==> src/rtl/cpu_ctrl_fsm.sv <==
// rtl/cpu_ctrl_fsm.sv - instruction-sequencing controller locked to the fetch/alu_ena frame
//
// Purpose: locks onto the 8-cycle phase frame of the clock generator, steps S0..S7 once
// per instruction and decodes the datapath strobes. Misaligned phase strobes drop the
// machine back to IDLE, pulse phase_err and bump a saturating error counter.
//
// Ports:
//   sys_clk      rising-edge clock
//   rst          synchronous active-high reset
//   fetch        phase strobe, high p0..p3
//   alu_ena      phase strobe, high p5 only
//   opcode[2:0]  IR opcode (HLT SKZ ADD AND XOR LDA STO JMP = 0..7)
//   zero         accumulator-zero flag
//   load_ir, inc_pc, load_pc, load_acc, rd, wr, datactl_ena, halt   datapath strobes
//   phase_err    single-cycle phase-mismatch flag
//   err_cnt      saturating phase-error count

module cpu_ctrl_fsm #(
  parameter int CHECK_PHASE = 1,
  parameter int ERR_CNT_W   = 8
) (
  input  logic                 sys_clk,
  input  logic                 rst,
  input  logic                 fetch,
  input  logic                 alu_ena,
  input  logic [2:0]           opcode,
  input  logic                 zero,
  output logic                 load_ir,
  output logic                 inc_pc,
  output logic                 load_pc,
  output logic                 load_acc,
  output logic                 rd,
  output logic                 wr,
  output logic                 datactl_ena,
  output logic                 halt,
  output logic                 phase_err,
  output logic [ERR_CNT_W-1:0] err_cnt
);

  localparam logic [2:0] OP_HLT = 3'd0;
  localparam logic [2:0] OP_SKZ = 3'd1;
  localparam logic [2:0] OP_ADD = 3'd2;
  localparam logic [2:0] OP_AND = 3'd3;
  localparam logic [2:0] OP_XOR = 3'd4;
  localparam logic [2:0] OP_LDA = 3'd5;
  localparam logic [2:0] OP_STO = 3'd6;
  localparam logic [2:0] OP_JMP = 3'd7;

  typedef enum logic [3:0] {
    IDLE, S0, S1, S2, S3, S4, S5, S6, S7, HALT
  } state_t;

  state_t     state;
  state_t     state_nxt;
  logic       fetch_d;
  logic [2:0] op_q;
  logic       zero_q;
  logic       rise;
  logic       phase_bad;
  logic       alu_op;

  assign rise   = fetch & ~fetch_d;
  assign alu_op = (op_q == OP_ADD) || (op_q == OP_AND) ||
                  (op_q == OP_XOR) || (op_q == OP_LDA);

  always_ff @(posedge sys_clk) begin
    if (rst) begin
      state   <= IDLE;
      fetch_d <= 1'b0;
      op_q    <= OP_HLT;
      zero_q  <= 1'b0;
      err_cnt <= '0;
    end else begin
      state   <= state_nxt;
      fetch_d <= fetch;
      if (state == S2) op_q <= opcode;
      if (state == S3) zero_q <= zero;
      if (phase_bad && (err_cnt != {ERR_CNT_W{1'b1}})) err_cnt <= err_cnt + 1'b1;
    end
  end

  // Phase check: each locked state expects a fixed fetch level (S7 expects the
  // rising edge of the next frame) and alu_ena only in S4.
  always_comb begin
    phase_bad = 1'b0;
    if (CHECK_PHASE != 0) begin
      case (state)
        S0, S1, S2: phase_bad = ~fetch | alu_ena;
        S3, S5, S6: phase_bad = fetch | alu_ena;
        S4:         phase_bad = fetch | ~alu_ena;
        S7:         phase_bad = ~rise | alu_ena;
        default:    phase_bad = 1'b0;
      endcase
    end
  end

  always_comb begin
    state_nxt = state;
    case (state)
      IDLE:    if (rise) state_nxt = S0;
      S0:      state_nxt = S1;
      S1:      state_nxt = S2;
      S2:      state_nxt = S3;
      S3:      state_nxt = (op_q == OP_HLT) ? HALT : S4;
      S4:      state_nxt = S5;
      S5:      state_nxt = S6;
      S6:      state_nxt = S7;
      S7:      state_nxt = S0;
      HALT:    state_nxt = HALT;
      default: state_nxt = IDLE;
    endcase
    // A misaligned frame outranks everything, including HLT in S3; relock
    // always waits for a fresh rise from IDLE.
    if (phase_bad) state_nxt = IDLE;
  end

  always_comb begin
    load_ir     = 1'b0;
    inc_pc      = 1'b0;
    load_pc     = 1'b0;
    load_acc    = 1'b0;
    rd          = 1'b0;
    wr          = 1'b0;
    datactl_ena = 1'b0;
    halt        = 1'b0;
    phase_err   = phase_bad;
    case (state)
      S0: begin
        rd      = 1'b1;
        load_ir = 1'b1;
      end
      S1: begin
        rd      = 1'b1;
        load_ir = 1'b1;
        inc_pc  = 1'b1;
      end
      S3: inc_pc = (op_q != OP_HLT);
      S4: begin
        rd          = alu_op;
        datactl_ena = (op_q == OP_STO);
        load_pc     = (op_q == OP_JMP);
      end
      S5: begin
        rd          = alu_op;
        load_acc    = alu_op;
        datactl_ena = (op_q == OP_STO);
        wr          = (op_q == OP_STO);
        load_pc     = (op_q == OP_JMP);
        inc_pc      = (op_q == OP_SKZ) & zero_q;
      end
      S6: datactl_ena = (op_q == OP_STO);
      S7: inc_pc = (op_q == OP_SKZ) & zero_q;
      HALT: halt = 1'b1;
      default: ;
    endcase
  end

endmodule

==> config.mk <==
export PLATFORM = ihp-sg13g2
export DESIGN_NAME = cpu_ctrl_fsm
export DESIGN_NICKNAME = d
export VERILOG_FILES = /design/src/rtl/cpu_ctrl_fsm.sv
export SDC_FILE = /design/constraint.sdc
export NUM_CORES = 1
export LEC_CHECK = 0
export BUFFER_PORTS_ARGS = -buffer_cell sg13g2_buf_2
export CAP_MARGIN = 20
export CORE_MARGIN = 20
export CORE_UTILIZATION = 50
export CTS_CLUSTER_DIAMETER = 100
export DETAILED_ROUTE_END_ITERATION = 6
export HOLD_SLACK_MARGIN = 0.03
export PLACE_DENSITY_LB_ADDON = 0.12
export SYNTH_ARGS = -nofsm -noshare
export SYNTH_HDL_FRONTEND = slang
export SYNTH_SLANG_ARGS = --single-unit
==> constraint.sdc <==
create_clock -name sys_clk -period 1.3 [get_ports sys_clk]
set_clock_uncertainty 0.1 [all_clocks]
set_input_delay 0.325 -clock sys_clk [delete_from_list [all_inputs] [get_ports sys_clk]]
set_output_delay 0.325 -clock sys_clk [all_outputs]
set_load 0.02 [all_outputs]
==> impl_results.md, run 1 <==
* Synth Register Bits at 17
* Failing checks: negative setup slack
* Post-Syn Area per Cell at 15.1 µm²
* Worst-path maximum fanout at 6
* RR Startpoint: state[2]
* Worst setup EP type: output port
* Final setup TNS at -1.35 ns
* Antenna diodes at 0
* Post-route ant nets at 0
* PnR Total Power at 1310 µW
* R2R cell count at 8
* Largest family of logic cells by synthesized area: simple AND/OR/NAND/NOR gates
* Initial antenna violation count at 0
* Pre-CTS WS at -0.124 ns
* Full die area at 0.0108 mm²
* Global-route wire length before repair at 6680 µm
* Total Wirelength at 4230 µm
* DR pass1 iterations at 4
* RSZ-0062 raised after global routing: true
* Final Worst Setup Slack at -0.147 ns
* Pwr dens at 489 mW/mm²
* Post-synth top area share at 40.9%
* Yosys cell types at 29
* Post-synthesis xor/xnor area fraction at 0.712%
* Nets at 220
* Layout Area Growth over Synthesis at 31.3%
* CTS clock-pin slew for the worst setup and hold paths at 0.06 ns
* HP Class: in2reg
* Max-capacitance violation count at 0
* Top cell by count, worst path: nor2b_2
* Hold WS at 0.182 ns
* Total Routing Usage GR at 5.67%
* Final GP Congestion at 0.510
* Max VDD drop at 3420 µV
* Post-synthesis compound-gate area fraction at 12.7%
* Die Wd at 104 µm
* DR DRC count at 0
* Commonest register cell after synthesis: dfrbpq_1
* Worst hold stages at 2
* Clk buf depth at 2
* Critical Path Start Type: flop
* Vias at 1,154
* Slew margin rel. at 91.8%
* Buffers on Ports at 24
* Synth Warn # at 1
* CP max-delay cell: dfrbpq_2
* Tap cells at 0
* Post-layout min period at 1.45 ns
* Final Setup Violations at 15
* Outcome: finished, violations left
* CORE AREA at 0.00383 mm²
* WL Metal4 at 99 µm
* Hold Path Origin: rst
* Fmax at 691 MHz
* Setup CP Type: reg2out
* Share of layout cells above drive strength 1 at 25.8%
* Synth area leaders: dfrbpq_1 (41%), nor2_1 (7.1%), buf_16 (4.5%)
* Metal2 wire length at 2500 µm
* Gr ovfl total at 0
* TritonCTS clock tree: built
* Top layer in use: Metal4
* Max Slew Vio Count at 0
* WL Metal3 at 1630 µm
* Mux cell area share after synthesis at 4.45%
* Routed vias/inst at 5.42
* Req. time, crit path at 0.88 ns
* Arrival time at the worst endpoint at 1.02 ns
* Static Leak at 0.0852 µW
* Max incr delay on CP at 0.23 ns
* DR iter-0 viols at 74
* # rows at 16
* Post-placement cell count at 201
* Dpl hpwl at 3380 µm
* Synth Instances at 135
* Clock buffer count from CTS at 5
* H-tree depth at 2
* Fin crit share at 111%
* Worst r2r dst: err_cnt[4]
* Finished Layout Cells at 213
* Die H at 104 µm
* Simple-Gate Fraction of Synth Area at 32.3%
* Average wire per standard cell at 19.9 µm
* Cell accounting for the most synthesized area: dfrbpq_1
* Sequential area share after synthesis at 40.9%
* Largest net degree at the start of global routing at 9
* Root buf cell: buf_2
* Max-fanout violation count at 0
* I/O pin cnt at 25
* Hold Fails Final Rpt at 0
* Clock Latency Late Sink at 0.20 ns
* Clk sink count at 17
* Hold EP: zero_q
* Critical Path, Cell by Cell: nor2b_2, nor2b_2, a221oi_1, mux2_1, nor2_2, buf_8
* Vias in the first global route at 1,128
* Area of the mapped netlist at 0.00204 mm²
* Initial core utilization at 53.2%
* Slew @ Worst Pin at 0.205 ns
* R2r setup slk at -0.13 ns
[kinds of logic after synthesis]
kind of cell           after synthesis
XOR/XNOR                             1
multiplexers                         5
buffers and inverters               13
other                                1
AND/OR/NAND/NOR                     73
flip-flops                          17
AO/OA/AOI/OAI                       25
[Yosys cell counts, types with 2 or more instances]
| cell type | n |
|---|---|
| nor2_1 | 20 |
| dfrbpq_1 | 17 |
| o21ai_1 | 10 |
| nand3_1 | 9 |
| inv_1 | 8 |
| a21oi_1 | 7 |
| and2_1 | 7 |
| nand2_1 | 7 |
| nor2b_1 | 7 |
| nor3_1 | 7 |
| mux2_1 | 5 |
| a221oi_1 | 3 |
| and3_1 | 3 |
| nand2b_1 | 3 |
| nand4_1 | 3 |
| a21o_1 | 2 |
| a22oi_1 | 2 |
| and4_1 | 2 |
| buf_16 | 2 |
| nor2_2 | 2 |
[placed cells by master, fill, tap and decap left out, types with 4 or more instances in the layout]
cell type,netlist,layout
a21oi_1,7,6
buf_1,1,27
and2_1,7,7
nor2_2,2,7
nor2_1,20,15
buf_2,1,33
dfrbpq_1,17,13
nand3_1,9,9
nand2_1,7,7
o21ai_1,10,10
tiehi,1,17
nor3_1,7,6
nor2b_1,7,5
dfrbpq_2,0,4
mux2_1,5,5
buf_8,1,4
inv_1,8,10
[per-layer routing]
layer,GRT usage [%],up-vias
Metal5,0,-
Metal4,0,0
Metal3,8.01,26
Metal2,15.7,508
Metal1,-,620
[report_power, final]
part           switching (µW)  internal, µW
Combinational             170           160
Sequential               23.8           740
Clock                     131          83.5
[per-stage QoR]
| step | utilization (%) | area [µm²] |
|---|---|---|
| floorplan | - | 2160 |
| global placement | 65.0 | 2490 |
| detailed placement | 65.0 | 2490 |
| CTS | 68.3 | 2620 |
| global route | 69.8 | 2680 |
| finish | 69.8 | 2680 |
[sequential cells by signal, summed over array words and instances (netlist names)]
signal   flops
state        4
op_q         3
err_cnt      8
fetch_d      1
zero_q       1
[layout make-up]
type / instances / area, µm²
multi-input combinational: 104 / 1060
tie: 17 / 123
clock inverter: 3 / 16.3
clock buffer: 5 / 45.4
inverter: 8 / 45.4
timing repair buffer: 59 / 544
sequential: 17 / 840
fill: 196 / 1160
[critical path: cells and delay by family (launching register included)]
family                 cells  cell delay (ns)
buffers and inverters      1             0.09
AND/OR/NAND/NOR            3             0.34
flip-flops                 1             0.23
AO/OA/AOI/OAI              1             0.04
multiplexers               1             0.14
[what timing repair did]
action | in CTS | in global routing
setup buffers | 3 | 1
endpoints found under the setup margin | 14 | 16
hold buffers | 0 | 0
gates resized for setup | 13 | 8
pin swaps | 4 | 4
[worst max-delay path by stage]
stage,to,cells past startpoint,from,slack (ns)
3_3_place_gp,phase_err,6,alu_ena,-0.08
6_report,inc_pc,6,state[2],-0.15
3_5_place_dp,phase_err,6,alu_ena,-0.12
4_1_cts,inc_pc,6,state[2],-0.15
5_1_grt,datactl_ena,6,state[2],-0.23
2_1_floorplan,err_cnt[4],7,fetch,-0.03
(Power assumes the default switching activity.)
==> inputs of run 2 (changes only) <==
--- a/config.mk
+++ b/config.mk
@@ -5,10 +5,11 @@
 export SDC_FILE = /design/constraint.sdc
 export NUM_CORES = 1
 export LEC_CHECK = 0
+export ABC_AREA = 1
 export BUFFER_PORTS_ARGS = -buffer_cell sg13g2_buf_2
 export CAP_MARGIN = 20
 export CORE_MARGIN = 20
-export CORE_UTILIZATION = 50
+export CORE_UTILIZATION = 49
 export CTS_CLUSTER_DIAMETER = 100
 export DETAILED_ROUTE_END_ITERATION = 6
 export HOLD_SLACK_MARGIN = 0.03
==> constraint.sdc (replaced) <==
create_clock -name sys_clk -period 1.2 [get_ports sys_clk]
set_clock_uncertainty 0.1 [all_clocks]
set_input_delay 0.3 -clock sys_clk [delete_from_list [all_inputs] [get_ports sys_clk]]
set_output_delay 0.3 -clock sys_clk [all_outputs]
set_load 0.02 [all_outputs]
==> run 2 against run 1 <==
  * Power up 57%
  * The flow still finishes with violations (negative setup slack)
  * Area after synthesis down 3.5%
  * Critical path type unchanged
  * Setup slack worse by 0.082 ns
  * Clock-buffer cell count is the same
  * Global-route usage about the same
  * Wire length increased by 7.5%
  * Sequential power is 20% higher
  * Critical path depth grew 3
  * Non-clock buffer count up 7
  * Register-to-register slack worse by 0.03 ns
==> impl_results.md, run 2 <==
* Max VDD drop at 8620 µV (+150%)
* Post-route ant nets at 0 (unchanged)
* Average wire per standard cell at 18.6 µm (-6.5%)
* Synth area leaders: dfrbpq_1 (42%), nor2_1 (8.1%), nand2_1 (7.7%)
* Clock buffer count from CTS at 5 (unchanged)
* Fin crit share at 119%
* Buffers on Ports at 24 (unchanged)
* Nets at 252 (+15%)
* Global-route wire length before repair at 6820 µm (+2.1%)
* Post-layout min period at 1.43 ns
* Critical Path Start Type: flop
* Layout Area Growth over Synthesis at 45.8%
* Antenna diodes at 0 (unchanged)
* Slew margin rel. at 92.0% (+0.19 points)
* Total Routing Usage GR at 5.70% (+0.029 points)
* Max reg flops at 8 (unchanged)
* Tap cells at 0 (unchanged)
* Internal at 1410 µW (+43%)
* CORE AREA at 0.00380 mm² (-0.76%)
* Fmax at 700 MHz
* Hold Path Origin: opcode[2]
* Initial antenna violation count at 0 (unchanged)
* Clk sink count at 17 (unchanged)
* Clock Latency Late Sink at 0.19 ns (about the same)
* Gr ovfl total at 0 (unchanged)
* Cell area after layout at 0.00287 mm² (+7.1%)
* Worst setup EP type: output port
* Static Leak at 0.0757 µW (-11%)
* RR Startpoint: state[1]
* Largest net degree at the start of global routing at 9 (unchanged)
* Synth Instances at 155 (+15%)
* Outcome: finished, violations left
* Commonest non-fill, non-tap cells in the layout: buf_1 (35), buf_2 (31), inv_1 (26), nor2_1 (18), tiehi (17)
* Logic pwr share at 44.8% (+20 points)
* Most flop-heavy register: err_cnt
* Post-Syn Area per Cell at 12.7 µm² (-16%)
* Initial core utilization at 51.7% (-1.5 points)
* Area of the mapped netlist at 0.00197 mm² (-3.5%)
* Failing checks: negative setup slack
* Commonest register cell after synthesis: dfrbpq_1
* Dpl hpwl at 3080 µm (-8.8%)
* DR pass1 iterations at 4 (unchanged)
* # rows at 16 (unchanged)
* DR iter-0 viols at 79 (+6.8%)
* TritonCTS clock tree: built
* Sequential Power Share at 44.5% (-14 points)
* Pwr dens at 718 mW/mm² (+47%)
* Die Wd at 103 µm (-0.46%)
* Max-fanout violation count at 0 (unchanged)
* Cell accounting for the most synthesized area: dfrbpq_1
* Top cells by count, synth: inv_1 (25), nor2_1 (22), nand2_1 (21)
* Arrival time at the worst endpoint at 1.03 ns (about the same)
* DP Area at 0.00248 mm² (-0.22%)
* Root buf cell: buf_2
* Final Setup Violations at 20 (+5)
* Finished Layout Cells at 245 (+15%)
* Biggest regs: err_cnt: 8 flops, state: 4 flops, op_q: 3 flops
* Hold Fails Final Rpt at 0 (unchanged)
* Post-placement cell count at 219 (+9.0%)
* HP Class: in2reg
* Sequential area share after synthesis at 42.3% (+1.5 points)
* Max-capacitance violation count at 0 (unchanged)
* Slew @ Worst Pin at 0.200 ns (-0.00467 ns)
* Post-synth top area share at 42.3% (+1.5 points)
* RSZ-0062 raised after global routing: true
* I/O pin cnt at 25 (unchanged)
* R2r setup slk at -0.16 ns (-0.03 ns)
* Switching power at 652 µW (+100%)
* Clk buf depth at 2 (unchanged)
* Vias in the first global route at 1,164 (+3.2%)
* H-tree depth at 2 (unchanged)
* Synth Warn # at 1 (unchanged)
* Final setup TNS at -2.81 ns (-1.46 ns)
* Net Sw Frac at 31.7% (+6.9 points)
* Req. time, crit path at 0.80 ns (-0.08 ns)
* Clock power frac at 10.7% (-5.7 points)
* Most common cell after layout, fill and taps aside: buf_1
* Share of layout cells above drive strength 1 at 29.4% (+3.6 points)
* Most common cell in the synthesized netlist: inv_1
* Synth Register Bits at 17 (unchanged)
* Full die area at 0.0107 mm² (-0.92%)
* Vias at 1,261 (+9.3%)
* Final GP Congestion at 0.477 (-6.4%)
* Yosys cell types at 21 (-28%)
* Worst-path maximum fanout at 5 (-1)
* DR DRC count at 0 (unchanged)
* Hold WS at 0.170 ns (-0.0123 ns)
* Crit path launch: state[1]
* CTS clock-pin slew for the worst setup and hold paths at 0.06 ns (about the same)
* Total Wirelength at 4550 µm (+7.5%)
* Final Worst Setup Slack at -0.229 ns (-0.0822 ns)
* Max Slew Vio Count at 0 (unchanged)
* Die H at 103 µm (-0.46%)
* Routed vias/inst at 5.15 (-5.0%)
* Setup CP Type: reg2out
==> run 2: critical path: stages, from the launching register on <==
cell and delay, ns:
dfrbpq_2 0.22, nor2_2 0.09, inv_2 0.06, nor2_2 0.08
buf_1 0.09, nor2_2 0.04, nand2_2 0.04, nand2b_1 0.07
nand2_2 0.05, buf_8 0.08
==> run 2: path summary, 6_finish.rpt <==
kind                            depth (start not counted)          to
worst max-delay path                                    9   phase_err
worst min-delay path                                    3     op_q[2]
worst max register to register                         14  err_cnt[1]
worst min register to register                          2     op_q[1]
==> run 2: kinds of logic (layout without fill, tap and decap cells) <==
logic type | after synthesis | in the layout | synth area share, %
AOI/OAI and AO/OA | 19 | 19 | 8.76
buffers and inverters | 28 | 102 | 8.21
xor gates and xnor gates | 1 | 1 | 0.738
other | 1 | 17 | 0.369
and+or+nand+nor | 89 | 89 | 39.6
DFF | 17 | 17 | 42.3
==> run 2: what timing repair did <==
item,4_1_cts,5_1_grt
setup buffers,10,10
pin swaps,6,5
hold buffers,0,0
cloned,0,0
setup endpoints to repair,16,21
gates resized for setup,15,18
hold endpoints to repair,0,0
==> run 2: through the flow <==
stage | util [%] | total power (µW) | setup slack [ns]
floorplan | - | 1290 | 0.00715
global placement | 65.3 | 1560 | -0.0206
detailed placement | 65.3 | 1570 | -0.0247
CTS | 70.8 | 1880 | -0.178
global route | 75.4 | 2170 | -0.320
finish | 75.4 | 2060 | -0.229
==> run 2: power by group through the flow <==
stage               Combinational, µW  Sequential, µW  Clock [µW]
finish                            922             916         221
global placement                  640             921           0
global route                      998             921         254
detailed placement                648             923           0
floorplan                         347             947           0
CTS                               735             914         227
==> run 2: layer usage <==
metal / GRT usage, % / wire length (µm)
Metal2: 15.9 / 2640
Metal5: 0 / 0
Metal4: 0 / 204
Metal3: 7.94 / 1700
==> run 2: cell type report <==
cell class / instances / area [µm²]
Multi-Input combinational cell: 109 / 1050
Fill cell: 178 / 936
Sequential cell: 17 / 840
Timing Repair Buffer: 66 / 630
Inverter: 28 / 165
Tie cell: 17 / 123
Clock buffer: 5 / 45.4
Clock inverter: 3 / 16.3
==> inputs of run 3 (changes only) <==
--- a/config.mk
+++ b/config.mk
@@ -9,9 +9,10 @@
 export BUFFER_PORTS_ARGS = -buffer_cell sg13g2_buf_2
 export CAP_MARGIN = 20
 export CORE_MARGIN = 20
-export CORE_UTILIZATION = 49
+export CORE_UTILIZATION = 35
 export CTS_CLUSTER_DIAMETER = 100
 export DETAILED_ROUTE_END_ITERATION = 6
+export GPL_ROUTABILITY_DRIVEN = 1
 export HOLD_SLACK_MARGIN = 0.03
 export PLACE_DENSITY_LB_ADDON = 0.12
 export SYNTH_ARGS = -nofsm -noshare
==> run 3 against run 2 <==
  * The run still ends with negative setup slack unresolved
  * Via count is 3.2% lower
  * Die area rose by 24%
  * Register-to-register slack improved by 0.07 ns
  * Sequential share of layout area increased by 0.093 points
  * Clock power up 35%
  * Largest cell class unchanged
  * Critical endpoint unchanged
  * Largest power group is now registers
  * Sequential cell count is the same
  * Wire length fell by 0.48%
  * Worst hold slack better by 0.0028 ns
  * Final area is 0.32% lower
  * Sequential power grew 0.8%
  * Power rose by 0.13%
  * Combinational power is 8.9% lower
==> impl_results.md, run 3 (same netlist as run 2, synthesis figures left out) <==
* Outcome: finished, violations left
* Failing checks: negative setup slack
* Nets at 249 (-1.2%)
* Tap cells at 0 (unchanged)
* Most flop-heavy register: err_cnt
* Cell area after layout at 0.00286 mm² (-0.32%)
* Root buf cell: buf_4
* Clock Latency Late Sink at 0.18 ns (about the same)
* Fmax at 723 MHz (+3.3%)
* Critical Path Start Type: flop
* Post-layout min period at 1.38 ns (-0.0457 ns)
* DP Area at 0.00251 mm² (+1.2%)
* Vias in the first global route at 1,243 (+6.8%)
* Arrival time at the worst endpoint at 0.98 ns (-0.05 ns)
* Initial antenna violation count at 0 (unchanged)
* Slew @ Worst Pin at 0.165 ns (-0.0353 ns)
* Final GP Congestion at 0.473 (-0.90%)
* Worst-path maximum fanout at 6 (+1)
* Hold Buf Count CTS at 0 (unchanged)
* Max reg flops at 8 (unchanged)
* TritonCTS clock tree: built
* Dpl hpwl at 3360 µm (+9.0%)
* # rows at 19 (+3)
* Total Wirelength at 4530 µm (-0.48%)
* HP Class: in2reg
* Share of layout cells above drive strength 1 at 31.0% (+1.6 points)
* Gr ovfl total at 0 (unchanged)
* Buffers on Ports at 24 (unchanged)
* Total Routing Usage GR at 5.03% (-0.67 points)
* Global-route wire length before repair at 7210 µm (+5.8%)
* Commonest non-fill, non-tap cells in the layout: buf_1 (33), inv_1 (26), buf_2 (26), tiehi (17), nor2_1 (16)
* Antenna diodes at 0 (unchanged)
* Post-route ant nets at 0 (unchanged)
* Max Slew Vio Count at 0 (unchanged)
* Fin crit share at 115% (-3.8 points)
* Max VDD drop at 3210 µV (-63%)
* Layout Area Growth over Synthesis at 45.3%
* DR pass1 iterations at 4 (unchanged)
* Clk buf depth at 2 (unchanged)
* Die H at 115 µm (+11%)
* Max-capacitance violation count at 0 (unchanged)
* Initial core utilization at 36.8% (-15 points)
* Vias at 1,221 (-3.2%)
* Hold Fails Final Rpt at 0 (unchanged)
* DR DRC count at 0 (unchanged)
* Pwr dens at 722 mW/mm² (+0.45%)
* Static Leak at 0.167 µW (+120%)
* Most common cell after layout, fill and taps aside: buf_1
* DR iter-0 viols at 28 (-65%)
* Biggest regs: err_cnt: 8 flops, state: 4 flops, op_q: 3 flops
* PnR Total Power at 2060 µW (+0.13%)
* Req. time, crit path at 0.80 ns (about the same)
* RSZ-0062 raised after global routing: true
* Max-fanout violation count at 0 (unchanged)
* CORE AREA at 0.00534 mm² (+41%)
* Final setup TNS at -1.56 ns (+1.25 ns)
* Final Worst Setup Slack at -0.183 ns (+0.0457 ns)
* Clk sink count at 17 (unchanged)
* Slew margin rel. at 93.4% (+1.4 points)
* Average wire per standard cell at 18.7 µm (+0.75%)
* Routed vias/inst at 5.05 (-2.0%)
* Setup CP Type: reg2out
* Clock buffer count from CTS at 5 (unchanged)
* Worst setup EP type: output port
* Final Setup Violations at 20 (unchanged)
* # fillers at 329 (+85%)
* H-tree depth at 2 (unchanged)
* Largest net degree at the start of global routing at 9 (unchanged)
* Full die area at 0.0132 mm² (+24%)
* Die Wd at 115 µm (+11%)
* CTS clock-pin slew for the worst setup and hold paths at 0.04 ns (-0.02 ns)
* I/O pin cnt at 25 (unchanged)
run 3: changes by cell type in the layout (fill, tap and decap cells not counted), sizes merged:
cell and change:
buf -3
run 3: timing repair:
item / 4_1_cts / 5_1_grt
gates resized for setup: 17 / 19
hold endpoints to repair: 0 / 0
setup endpoints to repair: 18 / 21
setup buffers: 6 / 8
pin swaps: 8 / 14
run 3: layout make-up:
| cell class | count | area [µm²] | area share [%] |
|---|---|---|---|
| Clock buffer | 5 | 72.6 | 2.54 |
| Clock inverter | 3 | 16.3 | 0.571 |
| Inverter | 28 | 169 | 5.90 |
| Multi-Input combinational cell | 109 | 1070 | 37.3 |
| Sequential cell | 17 | 840 | 29.4 |
| Tie cell | 17 | 123 | 4.32 |
| Timing Repair Buffer | 63 | 570 | 19.9 |
run 3: layer usage:
layer | vias to the layer above | routed length [µm] | GRT usage (%)
Metal4 | 0 | 139 | 0
Metal5 | - | 0 | 0
Metal3 | 31 | 1830 | 7.67
Metal1 | 659 | - | -
Metal2 | 531 | 2560 | 13.1
run 3: worst max-delay path, stage by stage (launching register included):
cell and delay [ns]:
dfrbpq_2 0.21, nor2_2 0.08, inv_2 0.05, nor2_2 0.08
buf_1 0.09, nor2_2 0.04, nand2_1 0.04, nand2b_1 0.07
nand2_2 0.06, buf_8 0.08
run 3: power breakdown:
group	total [µW]	internal, µW	switching [µW]
Combinational	840	370	470
Sequential	923	876	46.5
Clock	299	160	138
run 3: final timing paths:
check | start | endpoint | slack (ns) | cells after the start
setup / recovery | state[1] | phase_err | -0.18 | 9
hold / removal | opcode[0] | op_q[0] | 0.17 | 3
setup reg to reg | state[1] | err_cnt[2] | -0.09 | 13
hold reg to reg | zero_q | zero_q | 0.24 | 2
run 3: metrics by stage:
step | hold WS, ns | std cells | util (%) | setup slack (ns)
after CTS | 0.167 | 237 | 51.0 | -0.173
after detailed placement | 0.232 | 224 | 47.1 | -0.0741
final | 0.173 | 242 | 53.5 | -0.183
after global placement | 0.231 | 224 | 47.1 | -0.0304
after floorplan | 0.206 | 171 | - | 0.00715
after global routing | 0.166 | 242 | 53.5 | -0.261
